--- config.mk ---
export PLATFORM = ihp-sg13g2
export DESIGN_NAME = pwm_channel_flat
export DESIGN_NICKNAME = d
export VERILOG_FILES = /design/src/rtl/pwm_pkg.sv /design/src/rtl/pwm_channel_if.sv /design/src/rtl/pwm_shadow_reg.sv /design/src/rtl/pwm_channel.sv /design/src/flat_wrapper.sv
export SDC_FILE = /design/constraint.sdc
export NUM_CORES = 1
export LEC_CHECK = 0
export BUFFER_PORTS_ARGS = -buffer_cell sg13g2_buf_2
export CAP_MARGIN = 25
export CORE_UTILIZATION = 51
export DETAILED_ROUTE_END_ITERATION = 8
export HOLD_SLACK_MARGIN = 0.12
export PLACE_DENSITY = 0.72
export SYNTH_ARGS = -nofsm -noshare
export SYNTH_HDL_FRONTEND = slang
export SYNTH_HIERARCHICAL = 1
export SYNTH_SLANG_ARGS = --single-unit
--- constraint.sdc ---
create_clock -name clk -period 3.1 [get_ports clk]
set_input_delay 0.62 -clock clk [delete_from_list [all_inputs] [get_ports clk]]
set_output_delay 0.62 -clock clk [all_outputs]
set_load 0.03 [all_outputs]
--- src/rtl/pwm_pkg.sv ---
// pwm_pkg: shared constants for the PWM channel.
// Holds the write-select encodings and the default data width.
package pwm_pkg;

  localparam int DEFAULT_WIDTH = 8;

  // Encodings of wr_sel: which shadow register a write targets
  typedef enum logic [1:0] {
    SEL_PERIOD = 2'd0,
    SEL_DUTY   = 2'd1,
    SEL_POL    = 2'd2,
    SEL_RSVD   = 2'd3
  } wr_sel_e;

endpackage

--- src/rtl/pwm_channel_if.sv ---
// pwm_channel_if: control and status bundle of one PWM channel.
// The master drives the count enable and register writes. The slave (the channel)
// returns the PWM output and its status flags.
interface pwm_channel_if #(
  parameter int WIDTH = pwm_pkg::DEFAULT_WIDTH
);

  logic             tick;
  logic             enable;
  logic             wr;
  logic [1:0]       wr_sel;
  logic [WIDTH-1:0] wr_data;
  logic             pwm_out;
  logic             period_end;
  logic             update_pending;

  modport master (
    output tick, enable, wr, wr_sel, wr_data,
    input  pwm_out, period_end, update_pending
  );

  modport slave (
    input  tick, enable, wr, wr_sel, wr_data,
    output pwm_out, period_end, update_pending
  );

endinterface

--- src/rtl/pwm_shadow_reg.sv ---
// pwm_shadow_reg: one double-buffered register field.
// Writes land in the shadow copy. The active copy is reloaded on i_load.
// A write in the same cycle as i_load passes straight through to the active copy.
// o_pending marks a write that has not yet reached the active copy.
module pwm_shadow_reg #(
  parameter int             W       = 8,
  parameter logic [W-1:0]   RST_VAL = '0
) (
  input  logic         clk,
  input  logic         rst,
  input  logic         i_wr,
  input  logic [W-1:0] i_data,
  input  logic         i_load,
  output logic [W-1:0] o_active,
  output logic         o_pending
);

  logic [W-1:0] r_shadow;
  logic [W-1:0] r_active;
  logic         r_pending;

  // Capture writes into the shadow, transfer to active on load (write-through on collision)
  always_ff @(posedge clk or posedge rst) begin
    if (rst) begin
      r_shadow  <= RST_VAL;
      r_active  <= RST_VAL;
      r_pending <= 1'b0;
    end else begin
      if (i_wr) begin
        r_shadow <= i_data;
      end
      if (i_load) begin
        r_active  <= i_wr ? i_data : r_shadow;
        r_pending <= 1'b0;
      end else if (i_wr) begin
        r_pending <= 1'b1;
      end
    end
  end

  assign o_active  = r_active;
  assign o_pending = r_pending;

endmodule

--- src/rtl/pwm_channel.sv ---
// pwm_channel: single PWM channel with double-buffered period, duty and
// (optionally) polarity. Shadow values take effect at the counter wrap,
// or at once while the channel is disabled.
// Optional feature: define PWM_POLARITY_EN to add a writable output polarity.
module pwm_channel
  import pwm_pkg::*;
#(
  parameter int WIDTH = DEFAULT_WIDTH
) (
  input  logic          clk,
  input  logic          rst,
  pwm_channel_if.slave  bus
);

  logic [WIDTH-1:0] r_cnt;
  logic             r_pwm_out;
  logic             r_period_end;

  logic             w_advance;
  logic             w_wrap;
  logic             w_load;
  logic             w_wr_period;
  logic             w_wr_duty;
  logic [WIDTH-1:0] w_period_act;
  logic [WIDTH-1:0] w_duty_act;
  logic             w_pol_act;
  logic             w_pend_period;
  logic             w_pend_duty;
  logic             w_pend_pol;

  // The counter only moves on an enabled tick. Active registers reload at a wrap
  // and track their shadows continuously while the channel is disabled.
  assign w_advance   = bus.tick & bus.enable;
  assign w_wrap      = w_advance & (r_cnt == w_period_act);
  assign w_load      = w_wrap | ~bus.enable;
  assign w_wr_period = bus.wr & (bus.wr_sel == SEL_PERIOD);
  assign w_wr_duty   = bus.wr & (bus.wr_sel == SEL_DUTY);

  pwm_shadow_reg #(
    .W       (WIDTH),
    .RST_VAL ('1)
  ) u_period (
    .clk       (clk),
    .rst       (rst),
    .i_wr      (w_wr_period),
    .i_data    (bus.wr_data),
    .i_load    (w_load),
    .o_active  (w_period_act),
    .o_pending (w_pend_period)
  );

  pwm_shadow_reg #(
    .W       (WIDTH),
    .RST_VAL ('0)
  ) u_duty (
    .clk       (clk),
    .rst       (rst),
    .i_wr      (w_wr_duty),
    .i_data    (bus.wr_data),
    .i_load    (w_load),
    .o_active  (w_duty_act),
    .o_pending (w_pend_duty)
  );

`ifdef PWM_POLARITY_EN
  logic       w_wr_pol;
  logic [0:0] w_pol_vec;

  assign w_wr_pol = bus.wr & (bus.wr_sel == SEL_POL);

  pwm_shadow_reg #(
    .W       (1),
    .RST_VAL (1'b0)
  ) u_pol (
    .clk       (clk),
    .rst       (rst),
    .i_wr      (w_wr_pol),
    .i_data    (bus.wr_data[0]),
    .i_load    (w_load),
    .o_active  (w_pol_vec),
    .o_pending (w_pend_pol)
  );

  assign w_pol_act = w_pol_vec[0];
`else
  // Without polarity support, wr_sel=2 is ignored like the reserved code
  assign w_pol_act  = 1'b0;
  assign w_pend_pol = 1'b0;
`endif

  // Counter: held at zero while disabled, wraps to zero after reaching the active period
  always_ff @(posedge clk or posedge rst) begin
    if (rst) begin
      r_cnt <= '0;
    end else if (!bus.enable) begin
      r_cnt <= '0;
    end else if (w_advance) begin
      r_cnt <= w_wrap ? '0 : r_cnt + WIDTH'(1);
    end
  end

  // Registered outputs: compare against the active duty and pulse period_end after a wrap.
  // A duty above the period is always greater than the count, so the output stays high.
  always_ff @(posedge clk or posedge rst) begin
    if (rst) begin
      r_pwm_out    <= 1'b0;
      r_period_end <= 1'b0;
    end else begin
      r_pwm_out    <= bus.enable & ((r_cnt < w_duty_act) ^ w_pol_act);
      r_period_end <= w_wrap;
    end
  end

  assign bus.pwm_out        = r_pwm_out;
  assign bus.period_end     = r_period_end;
  assign bus.update_pending = w_pend_period | w_pend_duty | w_pend_pol;

endmodule

--- src/flat_wrapper.sv ---
// flat-port wrapper written by rule: the top's interface ports become plain ports
module pwm_channel_flat import pwm_pkg::*;
#(
  parameter int WIDTH = DEFAULT_WIDTH
)
  (clk, rst, bus_tick, bus_enable, bus_wr, bus_wr_sel, bus_wr_data, bus_pwm_out, bus_period_end, bus_update_pending);
  pwm_channel_if #(.WIDTH(WIDTH)) bus_i ();
  input  logic clk;
  input  logic rst;
  input wire logic [$bits(bus_i.tick)-1:0] bus_tick;
  input wire logic [$bits(bus_i.enable)-1:0] bus_enable;
  input wire logic [$bits(bus_i.wr)-1:0] bus_wr;
  input wire logic [$bits(bus_i.wr_sel)-1:0] bus_wr_sel;
  input wire logic [$bits(bus_i.wr_data)-1:0] bus_wr_data;
  output wire logic [$bits(bus_i.pwm_out)-1:0] bus_pwm_out;
  output wire logic [$bits(bus_i.period_end)-1:0] bus_period_end;
  output wire logic [$bits(bus_i.update_pending)-1:0] bus_update_pending;
  assign bus_i.tick = bus_tick;
  assign bus_i.enable = bus_enable;
  assign bus_i.wr = bus_wr;
  assign bus_i.wr_sel = bus_wr_sel;
  assign bus_i.wr_data = bus_wr_data;
  assign bus_pwm_out = bus_i.pwm_out;
  assign bus_period_end = bus_i.period_end;
  assign bus_update_pending = bus_i.update_pending;
  pwm_channel #(.WIDTH(WIDTH)) u_core (.clk(clk), .rst(rst), .bus(bus_i));
endmodule
**Word level (Yosys, flattened, before mapping)**

Cells that the tools add are included.

- Memories: 0
- Logic and storage cells: 34
- ROM bits: 0
- Bits in writable memories: 0
- Bits in latches: 0
- Input port bits: 15
- Flip-flop bits (word level): 44
- Output and inout port bits: 3

- Shift operators: 0
- Bitwise operators: 8
- Reductions and logical operators: 3
- Eq/ne operators: 3
- $lt $le $gt $ge: 1
- Add/sub/neg operators: 1
- Muxes and demuxes: 9
- Divide/modulo/power cells: 0
- Multiply operators: 0

Operator list:

| operator | count |
|---|---|
| 8-bit 2-to-1 mux | 5 |
| 8-bit by 1-bit adder with 8-bit output (second input constant) | 1 |
| 8-bit equality test | 1 |
| 8-bit less-than comparator | 1 |
| 1-bit AND | 5 |
| 1-bit 2-to-1 mux | 4 |
| 2-bit nonzero test | 2 |
| 2-bit by 1-bit equality test with 1-bit output (second input constant) | 1 |
| 2-bit zero test | 1 |
| 2-bit by 1-bit inequality test with 1-bit output (second input constant) | 1 |
| 1-bit OR | 2 |
| 1-bit inverter | 1 |

**Longest topological paths before layout**

Gate-level depths: netlist of run 1.

- Word-level depth: 5
- Gate-level depth with buffers: 8

**By module**

Netlist of run 1, hierarchy kept.

Modules (own cells, without submodules):

| module | area an instance (µm²) | cells an instance | times used | seq. area each (µm²) |
|---|---|---|---|---|
| pwm_shadow_reg at u_core.u_period | 1330.0 | 55 | 1 | 832.8 |
| pwm_channel | 1248.3 | 83 | 1 | 489.9 |
| pwm_shadow_reg at u_core.u_duty | 1197.5 | 38 | 1 | 832.8 |

**Least setup slack after synthesis of run 1**

OpenSTA, ideal clock, no wires.

- Path type: input-to-reg
- From: input port bus_tick
- To: register u_core.u_duty.r_active[0], in the netlist u_core/u_duty/o_active[0]
- Data arrival time: 1.289 ns
- Slack: 1.689 ns
- Stages: 6
- Path through: nand3_1 nor3_2 nand2b_1 buf_4 buf_2 mux2_1

- Cells in the longest elaborated chain, start to end: 3

RTL lines:

| element | line | text |
|---|---|---|
| start, declared | flat_wrapper.sv:10 | `input wire logic [$bits(bus_i.tick)-1:0] bus_tick;` |
| 1-bit AND | pwm_channel.sv:33 | `assign w_advance = bus.tick & bus.enable;` |
| 1-bit AND | pwm_channel.sv:34 | `assign w_wrap = w_advance & (r_cnt == w_period_act);` |
| net u_core.w_wrap | pwm_channel.sv:20 | `logic w_wrap;` |
| 1-bit OR | pwm_channel.sv:35 | `assign w_load = w_wrap \| ~bus.enable;` |
| net u_core.w_load | pwm_channel.sv:21 | `logic w_load;` |
| end signal, assigned | pwm_shadow_reg.sv:33 | `r_active <= i_wr ? i_data : r_shadow;` |
| end, declared | pwm_shadow_reg.sv:19 | `logic [W-1:0] r_active;` |

The timed path passes the listed nets, and every way through them passes these cells.
A chain may end at the register's enable or synchronous reset.

**Worst setup path after layout of run 1**

- From: input port bus_enable
- To: register u_core.u_period.r_active[1], in the netlist u_core/u_period/o_active[1]

- Cells in the longest elaborated chain, start to end: 3
- Elaborated cells between the ends (all ways): 4
- Classes of those cells: 4 x bitwise

RTL lines:

| element | line | text |
|---|---|---|
| start, declared | flat_wrapper.sv:11 | `input wire logic [$bits(bus_i.enable)-1:0] bus_enable;` |
| 1-bit AND | pwm_channel.sv:33 |  |
| 1-bit AND | pwm_channel.sv:34 |  |
| net u_core.w_wrap | pwm_channel.sv:20 |  |
| 1-bit OR | pwm_channel.sv:35 |  |
| end signal, assigned | pwm_shadow_reg.sv:33 |  |
| end, declared | pwm_shadow_reg.sv:19 |  |

The timed path passes the listed nets, and every way through them passes these cells.

==> results.json, run 1 <==
{
  "leakage_uw": 0.2150,
  "synth_cell_types": 28,
  "worst_ep_required_time_ps": 3210,
  "end_kind": "register",
  "io_pins": 18,
  "dieArea_um2": 14650,
  "fp.dieH_um": 121.0,
  "hold_depth": 2,
  "worstPathArrival_ps": 1700,
  "drcViolationCount": 0,
  "gp_congestion": 0.4537,
  "viasPerCell": 6.152,
  "cts_buffers": 9,
  "numClockSinks": 44,
  "n_antenna_cell": 0,
  "cts_tree": "done",
  "critPathKind": "in2reg",
  "start_util_pct": 53.14,
  "chipWidth_um": 121.0,
  "netlist_area_um2": 3776,
  "cts-root-buf": "buf_4",
  "postSynthRegisterBits": 44,
  "num_rows": 22,
  "nWellTaps": 0,
  "setup_viol": 0,
  "ys_top_cells_by_area": "dfrbpq_1 (57%), mux2_1 (12%), xnor2_1 (4.6%)",
  "grt-ovfl-total": 0,
  "finalWirelength_mm": 5.208,
  "power_density_nw_per_um2": 318.9,
  "fill_cells": 385,
  "status": "completed",
  "antenna_found_initial": 0,
  "period_share_pct": 51.30,
  "clock_latency_ps": 220,
  "cp_max_fo": 8,
  "fin_util_pct": 56.21,
  "grt_pass1_wl_mm": 8.496,
  "maxCapViolCount": 0,
  "core_um2": 7105,
  "wl_per_cell_um": 24.68,
  "cts_max_path_buffers": 2,
  "worst-r2r-cell-count": 7,
  "ctsResizeCount": 0,
  "antenna_left": 0,
  "drive_gt1_share_pct": 18.01,
  "hold_path_class": "reg2reg",
  "period_needed_ps": 1590,
  "finalNetCount": 224,
  "yosys_warnings": 6,
  "synthCells": 176,
  "relSlewSlack_pct": 89.52,
  "clk_pin_slew_worst_paths_ps": 40,
  "drv_fanout": 0,
  "numPortBuffers": 17,
  "synth_top_area_share_pct": 57.09,
  "rsz0062_at_grt": "false",
  "tightestPinTransition_ps": 262.9,
  "grt_start_max_net_pins": 9,
  "worst_hold_slack_ps": 308.0,
  "first_pass_iters": 4,
  "drt_iter0_drc": 72,
  "setup.worst_path.start_class": "input pin",
  "hold_violations": 0,
  "clock.fmax_ghz": 0.6288,
  "synth_nets": 191,
  "finClkSkew_ps": 3.712,
  "tns_ps": 0,
  "cts_setup_buffers": 0,
  "track_usage_pct": 5.407,
  "cts.htree.levels": 3,
  "ir_drop_uv": 4679,
  "synth_area_leader_cell": "dfrbpq_1",
  "ys_seq_area_share_pct": 57.09,
  "cts_hold_buffers": 0,
  "syn_area_per_cell_um2": 21.45,
  "hpwlAfterDp_mm": 4.106,
  "area_delta_synth_final_pct": 5.766,
  "timing.final.max_slew_violations": 0,
  "vias": 1298,
  "first_global_vias": 1377
}
## final timing paths
| path | startpoint | endpoint | slack [ps] |
|---|---|---|---|
| worst max-delay path | bus_enable | u_core/u_period/o_active[1] | 1510 |
| worst min-delay path | u_core/u_period/r_shadow[2] | u_core/u_period/r_shadow[2] | 310 |
| worst max register to register | u_core/r_cnt[0] | u_core/u_period/o_active[1] | 1530 |
| worst min register to register | u_core/u_period/r_shadow[2] | u_core/u_period/r_shadow[2] | 310 |
| max in group asynchronous | rst | u_core/u_duty/r_shadow[0] | 1860 |
| min in group asynchronous | rst | u_core/bus.period_end | 670 |
## worst max-delay path: stages
cell,delay [ps]
buf_2,100
nand3_1,100
nor3_2,120
nand2b_1,200
buf_1,190
buf_1,180
mux2_1,190
## per-layer routing
metal / routed length, um / track usage, % / part of all wire (%) / vias to the layer above
Metal1: - / - / - / 687
Metal2: 2995 / 14.10 / 58 / 582
Metal3: 2084 / 8.216 / 40 / 27
Metal4: 123 / 0 / 2.4 / 2
Metal5: 3 / 0 / 0.058 / -
## kinds of logic (layout without fill, tap and decap cells)
| group | after synthesis | in the layout | synth area share [%] |
|---|---|---|---|
| compound gates | 16 | 16 | 5.286 |
| simple gates | 54 | 54 | 13.17 |
| buf+inv | 23 | 58 | 7.064 |
| xor+xnor | 14 | 14 | 5.382 |
| mux | 25 | 25 | 12.01 |
| flops | 44 | 44 | 57.09 |
## layout by cell type, fill, tap and decap left out, types with 5 or more instances in the layout
cell	count
dfrbpq_1	44
mux2_1	25
inv_1	20
buf_2	17
nor2_1	17
xnor2_1	12
buf_1	11
buf_4	9
nand2b_1	8
a21oi_2	7
o21ai_1	5
nand2_1	5
nor2b_1	5
## sequential cells by signal, summed over array words and instances, names as in the netlist
signal / cells
u_core/bus.pwm_out: 1
u_core/bus.period_end: 1
u_core/r_cnt: 8
u_core/u_duty/o_active: 8
u_core/u_period/r_shadow: 8
u_core/u_period/o_active: 8
u_core/u_period/o_pending: 1
u_core/u_duty/r_shadow: 8
u_core/u_duty/o_pending: 1
## where the power goes
group          switching, uW  internal (uW)
Sequential              27.8            868
Combinational           67.9           77.4
Clock                    121            110
## area by class of cell
class,instances,area [um^2],share of cell area [%]
multi-input combinational,109,1354,33.89
clock buffer,9,130.6,3.271
clock inverter,4,21.77,0.5452
sequential,44,2156,53.98
inverter,17,97.98,2.453
timing repair buffer,28,234.1,5.861
## through the flow
step           setup WS, ps  instances  instance area, um^2  total power (uW)
2_1_floorplan          1689        176                 3776              1014
3_3_place_gp           1320        198                 3841              1045
3_5_place_dp           1277        198                 3841              1051
4_1_cts                1516        211                 3993              1280
5_1_grt                1398        211                 3993              1323
6_report               1510        211                 3993              1273
## cell usage after synthesis
library cell,instances
and2_1,3
buf_16,3
buf_4,1
xnor2_1,12
inv_4,1
nand4_1,2
or4_1,1
inv_1,16
a21oi_1,1
nand3b_1,1
and4_1,1
mux2_1,25
a221oi_1,3
or3_1,1
or2_1,1
and3_1,2
dfrbpq_1,44
nand3_1,3
nand2b_1,8
a21oi_2,7
o21ai_1,5
xor2_1,2
nor2_1,17
nand2_1,5
nor2b_1,5
nor2_2,2
nor3_2,2
buf_2,2
(Power assumes the default switching activity.)
==> run 2, diff against run 1 <==
Clock period 3.1 ns to 1.5 ns, I/O delays scaled along.
==> run 2 against run 1 <==
Net effect: clock-buffer cell count did not move; cell area rose by 0.64%; critical path depth did not move.
==> results.json, run 2 (synthesized netlist as in run 1, its figures left out) <==
{
  "area_delta_synth_final_pct": 6.439,
  "comb_power_share_pct": 11.5,
  "hold_depth": 2,
  "hold_violations": 0,
  "dr_wl_metal4_um": 42,
  "ir_drop_uv": 6830,
  "timing.final.max_slew_violations": 0,
  "maxCapViolCount": 0,
  "vias": 1302,
  "p_int_uw": 2185,
  "min-delay-start": "bus_wr_data[1]",
  "drcViolationCount": 0,
  "core_um2": 7105,
  "drv_fanout": 0,
  "clock.fmax_ghz": 0.7530,
  "first_global_vias": 1431,
  "cts_tree": "done",
  "relSlewSlack_pct": 88.49,
  "finClkSkew_ps": 3.080,
  "setup.worst_path.start_class": "register",
  "min_to": "u_core/u_period/r_shadow[1]",
  "start_util_pct": 53.14,
  "setup_viol": 0,
  "ctsResizeCount": 0,
  "layout.cells.non_filler": 214,
  "status": "completed",
  "io_pins": 18,
  "metal2_length_mm": 3.159,
  "numPortBuffers": 17,
  "n_antenna_cell": 0,
  "hold_path_class": "in2reg",
  "grt-ovfl-total": 0,
  "finalNetCount": 227,
  "drt_iter0_drc": 66,
  "end_kind": "register",
  "startpoint": "u_core/r_cnt[3]",
  "cts_buffers": 9,
  "reg2reg_slack_ps": 170,
  "nWellTaps": 0,
  "dp.cells": 201,
  "wl_per_cell_um": 25.81,
  "switching_share_pct": 17.32,
  "clk_pin_slew_worst_paths_ps": 40,
  "worst-r2r-cell-count": 7,
  "tns_ps": 0,
  "clock_latency_ps": 220,
  "cts_max_path_buffers": 2,
  "dieArea_um2": 14650,
  "antenna_found_initial": 0,
  "cts-root-buf": "buf_4",
  "first_pass_iters": 4,
  "switchingPower_uw": 457.7,
  "worstPathArrival_ps": 1440,
  "layout_commonest_cell": "dfrbpq_1",
  "numClockSinks": 44,
  "cts_setup_buffers": 0,
  "worst_ep_required_time_ps": 1610,
  "critPathKind": "reg2reg",
  "r2r_end": "u_core/r_cnt[2]",
  "cts.htree.levels": 3,
  "track_usage_pct": 5.721,
  "grt_pass1_wl_mm": 9.007,
  "p_clk_share_pct": 18.2,
  "power.share.sequential_pct": 70.3,
  "finalWirelength_mm": 5.524,
  "period_share_pct": 88.53,
  "hpwlAfterDp_mm": 4.300,
  "cp_max_fo": 8,
  "drive_gt1_share_pct": 18.69,
  "antenna_left": 0,
  "chipWidth_um": 121.0,
  "viasPerCell": 6.084,
  "fp.dieH_um": 121.0,
  "r2r_start": "u_core/r_cnt[3]",
  "power_density_nw_per_um2": 657.5,
  "rsz0062_at_grt": "false",
  "leakage_uw": 0.2162,
  "num_rows": 22,
  "dr_wl_metal3_mm": 2.321,
  "period_needed_ps": 1328,
  "layout_common_cells": "dfrbpq_1 (44), mux2_1 (25), inv_1 (20)",
  "cts_hold_buffers": 0,
  "gp_congestion": 0.4533,
  "grt_start_max_net_pins": 9,
  "tightestPinTransition_ps": 288.5
}
==> run 2: cell types whose count changed in the layout (fill, tap and decap cells not counted) <==
cell / previous run / this run
buf_1: 11 / 12
buf_2: 17 / 19
==> run 2: worst max-delay path by stage <==
stage                             endpoint  slack [ps]  cells after the start
6_report                   u_core/r_cnt[2]         170                      7
5_1_grt                    u_core/r_cnt[2]          50                      7
4_1_cts                    u_core/r_cnt[2]         160                      7
3_5_place_dp   u_core/u_period/o_active[0]         130                      7
3_3_place_gp     u_core/u_duty/o_active[3]         170                      6
2_1_floorplan    u_core/u_duty/o_active[0]         350                      7
==> run 2: final cells by class <==
type                    instances  area (um^2)
fillers                       376         3086
flip-flops and latches         44         2156
clock buffers                   9        130.6
repair buffers                 31        259.5
multi-input cells             109         1354
clock inverters                 4        21.77
inverters                      17        97.98
==> run 2: metrics by stage <==
| stage | area [um^2] | worst slack, ps | utilization (%) | total power, uW | hold WS, ps |
|---|---|---|---|---|---|
| floorplan | 3776 | 347.7 | - | 2095 | 272.7 |
| finish | 4019 | 172.0 | 56.56 | 2642 | 231.5 |
| CTS | 4019 | 159.5 | 56.56 | 2666 | 218.4 |
| detailed placement | 3866 | 130.3 | 54.42 | 2181 | 287.2 |
| global placement | 3866 | 169.8 | 54.42 | 2163 | 284.0 |
| global route | 4019 | 47.03 | 56.56 | 2752 | 215.6 |
==> run 2: power by group through the flow <==
stage | Sequential (uW) | Clock, uW | Combinational (uW)
after global routing | 1870 | 542 | 337
after CTS | 1860 | 501 | 304
after global placement | 1870 | 0 | 289
after floorplan | 1860 | 0 | 239
final | 1860 | 482 | 303
after detailed placement | 1880 | 0 | 302
==> run 2: worst max-delay path: stages, from the launching register on <==
cell	delay (ps)
dfrbpq_1	260
xnor2_1	130
nand4_1	130
nor3_2	120
nand2b_1	190
buf_2	190
buf_1	150
nor2_1	60
==> run 2: routing by layer <==
metal | part of all wire [%] | GRT usage [%]
Metal5 | 0 | 0
Metal4 | 0.76 | 0
Metal3 | 42 | 8.793
Metal2 | 57 | 14.79
==> run 3, diff against run 2 <==
Settings changed: REMOVE_ABC_BUFFERS set to 1.
==> run 3 against run 2 <==
Net effect: clock skew increased by 1.5 ps; critical path depth decreased by 1; die area unchanged; register-to-register slack improved by 90 ps; sequential power about the same; cell area increased by 1.1%; global-route usage about the same; critical endpoint is now u_core/u_period/o_active[7]; highest routed layer unchanged.
==> results.json, run 3 (synthesized netlist as in run 1, its figures left out) <==
{
  "worstPathArrival_ps": 1350,
  "r2r_start": "u_core/r_cnt[6]",
  "cts_buffers": 9,
  "drive_gt1_share_pct": 18.98,
  "timing.final.max_slew_violations": 0,
  "grt_start_max_net_pins": 9,
  "finalWirelength_mm": 5.357,
  "setup.worst_path.start_class": "register",
  "hold_depth": 2,
  "min-delay-start": "bus_wr_data[3]",
  "r2r_end": "u_core/u_period/o_active[7]",
  "drt_iter0_drc": 53,
  "leakage_uw": 0.2093,
  "cts.htree.levels": 3,
  "maxCapViolCount": 0,
  "cts-root-buf": "buf_4",
  "hpwlAfterDp_mm": 4.236,
  "p_clk_share_pct": 18.4,
  "end_kind": "register",
  "clk_pin_slew_worst_paths_ps": 40,
  "drv_fanout": 0,
  "nWellTaps": 0,
  "io_pins": 18,
  "antenna_found_initial": 0,
  "first_global_vias": 1377,
  "fin_ws_ps": 257.2,
  "viasPerCell": 5.796,
  "first_pass_iters": 4,
  "pre_cts_slack_ps": 178.2,
  "cts_setup_buffers": 0,
  "finClkSkew_ps": 4.549,
  "worst_ep_required_time_ps": 1610,
  "p_int_uw": 2189,
  "numPortBuffers": 17,
  "chipWidth_um": 121.0,
  "relSlewSlack_pct": 87.28,
  "worst-r2r-cell-count": 6,
  "switching_share_pct": 17.32,
  "tightestPinTransition_ps": 319.0,
  "comb_power_share_pct": 11.7,
  "hold_violations": 0,
  "numClockSinks": 44,
  "tns_ps": 0,
  "dieArea_um2": 14650,
  "clock.fmax_ghz": 0.8046,
  "cts_max_path_buffers": 2,
  "layout_commonest_cell": "dfrbpq_1",
  "drcViolationCount": 0,
  "wl_per_cell_um": 24.80,
  "antenna_left": 0,
  "cts_tree": "done",
  "vias": 1252,
  "ctsResizeCount": 0,
  "layout_common_cells": "dfrbpq_1 (44), mux2_1 (25), inv_1 (20)",
  "rsz0062_at_grt": "false",
  "ir_drop_uv": 4107,
  "cts_hold_buffers": 0,
  "num_rows": 22,
  "critPathKind": "reg2reg",
  "power_density_nw_per_um2": 651.5,
  "finalNetCount": 229,
  "cp_max_fo": 8,
  "area_delta_synth_final_pct": 7.641,
  "switchingPower_uw": 458.6,
  "gp_congestion": 0.4550,
  "core_um2": 7105,
  "reg2reg_slack_ps": 260,
  "period_share_pct": 82.85,
  "hold_path_class": "in2reg",
  "min_to": "u_core/u_period/r_shadow[3]",
  "grt-ovfl-total": 0,
  "status": "completed",
  "start_util_pct": 53.14,
  "period_needed_ps": 1243,
  "power.share.sequential_pct": 70.0,
  "fp.dieH_um": 121.0,
  "grt_pass1_wl_mm": 8.812,
  "clock_latency_ps": 230,
  "setup_viol": 0,
  "n_antenna_cell": 0,
  "track_usage_pct": 5.706
}
-- run 3: stage by stage --
stage / total power (uW) / instances / util, % / area (um^2) / hold slack, ps
floorplan: 2080 / 170 / - / 3607 / 273.0
global placement: 2171 / 203 / 55.06 / 3912 / 292.7
detailed placement: 2183 / 203 / 55.06 / 3912 / 291.5
CTS: 2668 / 216 / 57.20 / 4064 / 221.2
global route: 2752 / 216 / 57.20 / 4064 / 211.8
finish: 2648 / 216 / 57.20 / 4064 / 229.6
-- run 3: critical path, stage by stage (launching register included) --
cell,delay [ps]
dfrbpq_1,230
xnor2_1,110
nand4_1,140
nor3_2,100
nand2b_1,240
buf_8,150
mux2_1,150
-- run 3: power groups by stage --
stage / clock [uW] / combinational, uW / sequential, uW
2_1_floorplan: 0 / 225 / 1860
3_3_place_gp: 0 / 301 / 1870
3_5_place_dp: 0 / 309 / 1870
4_1_cts: 501 / 311 / 1860
5_1_grt: 545 / 341 / 1870
6_report: 486 / 309 / 1850
-- run 3: final cells by class --
cell class	instances	area, um^2
Timing Repair Buffer	33	304.8
Clock inverter	4	21.77
Fill cell	389	3041
Sequential cell	44	2156
Multi-Input combinational cell	109	1354
Clock buffer	9	130.6
Inverter	17	97.98
-- run 3: how the worst max path moves through the flow --
stage | startpoint | to | slack, ps | cells after the start
6_report | u_core/r_cnt[6] | u_core/u_period/o_active[7] | 260 | 6
5_1_grt | u_core/r_cnt[6] | u_core/u_period/o_active[1] | 160 | 6
4_1_cts | u_core/r_cnt[6] | u_core/u_period/o_active[7] | 260 | 6
3_5_place_dp | bus_wr | u_core/u_period/o_active[0] | 180 | 7
3_3_place_gp | bus_wr | u_core/u_period/o_active[0] | 210 | 7
2_1_floorplan | bus_wr | u_core/u_period/o_active[7] | 80 | 4
-- run 3: per-layer routing --
metal   up-vias  wire length (um)  share of wire [%]  GRT usage [%]
Metal1      693                 -                  -              -
Metal2      549              3266                 61          16.09
Metal3       10              2063                 39          7.740
Metal4        0                27               0.50              0
Metal5        -                 0                  0              0
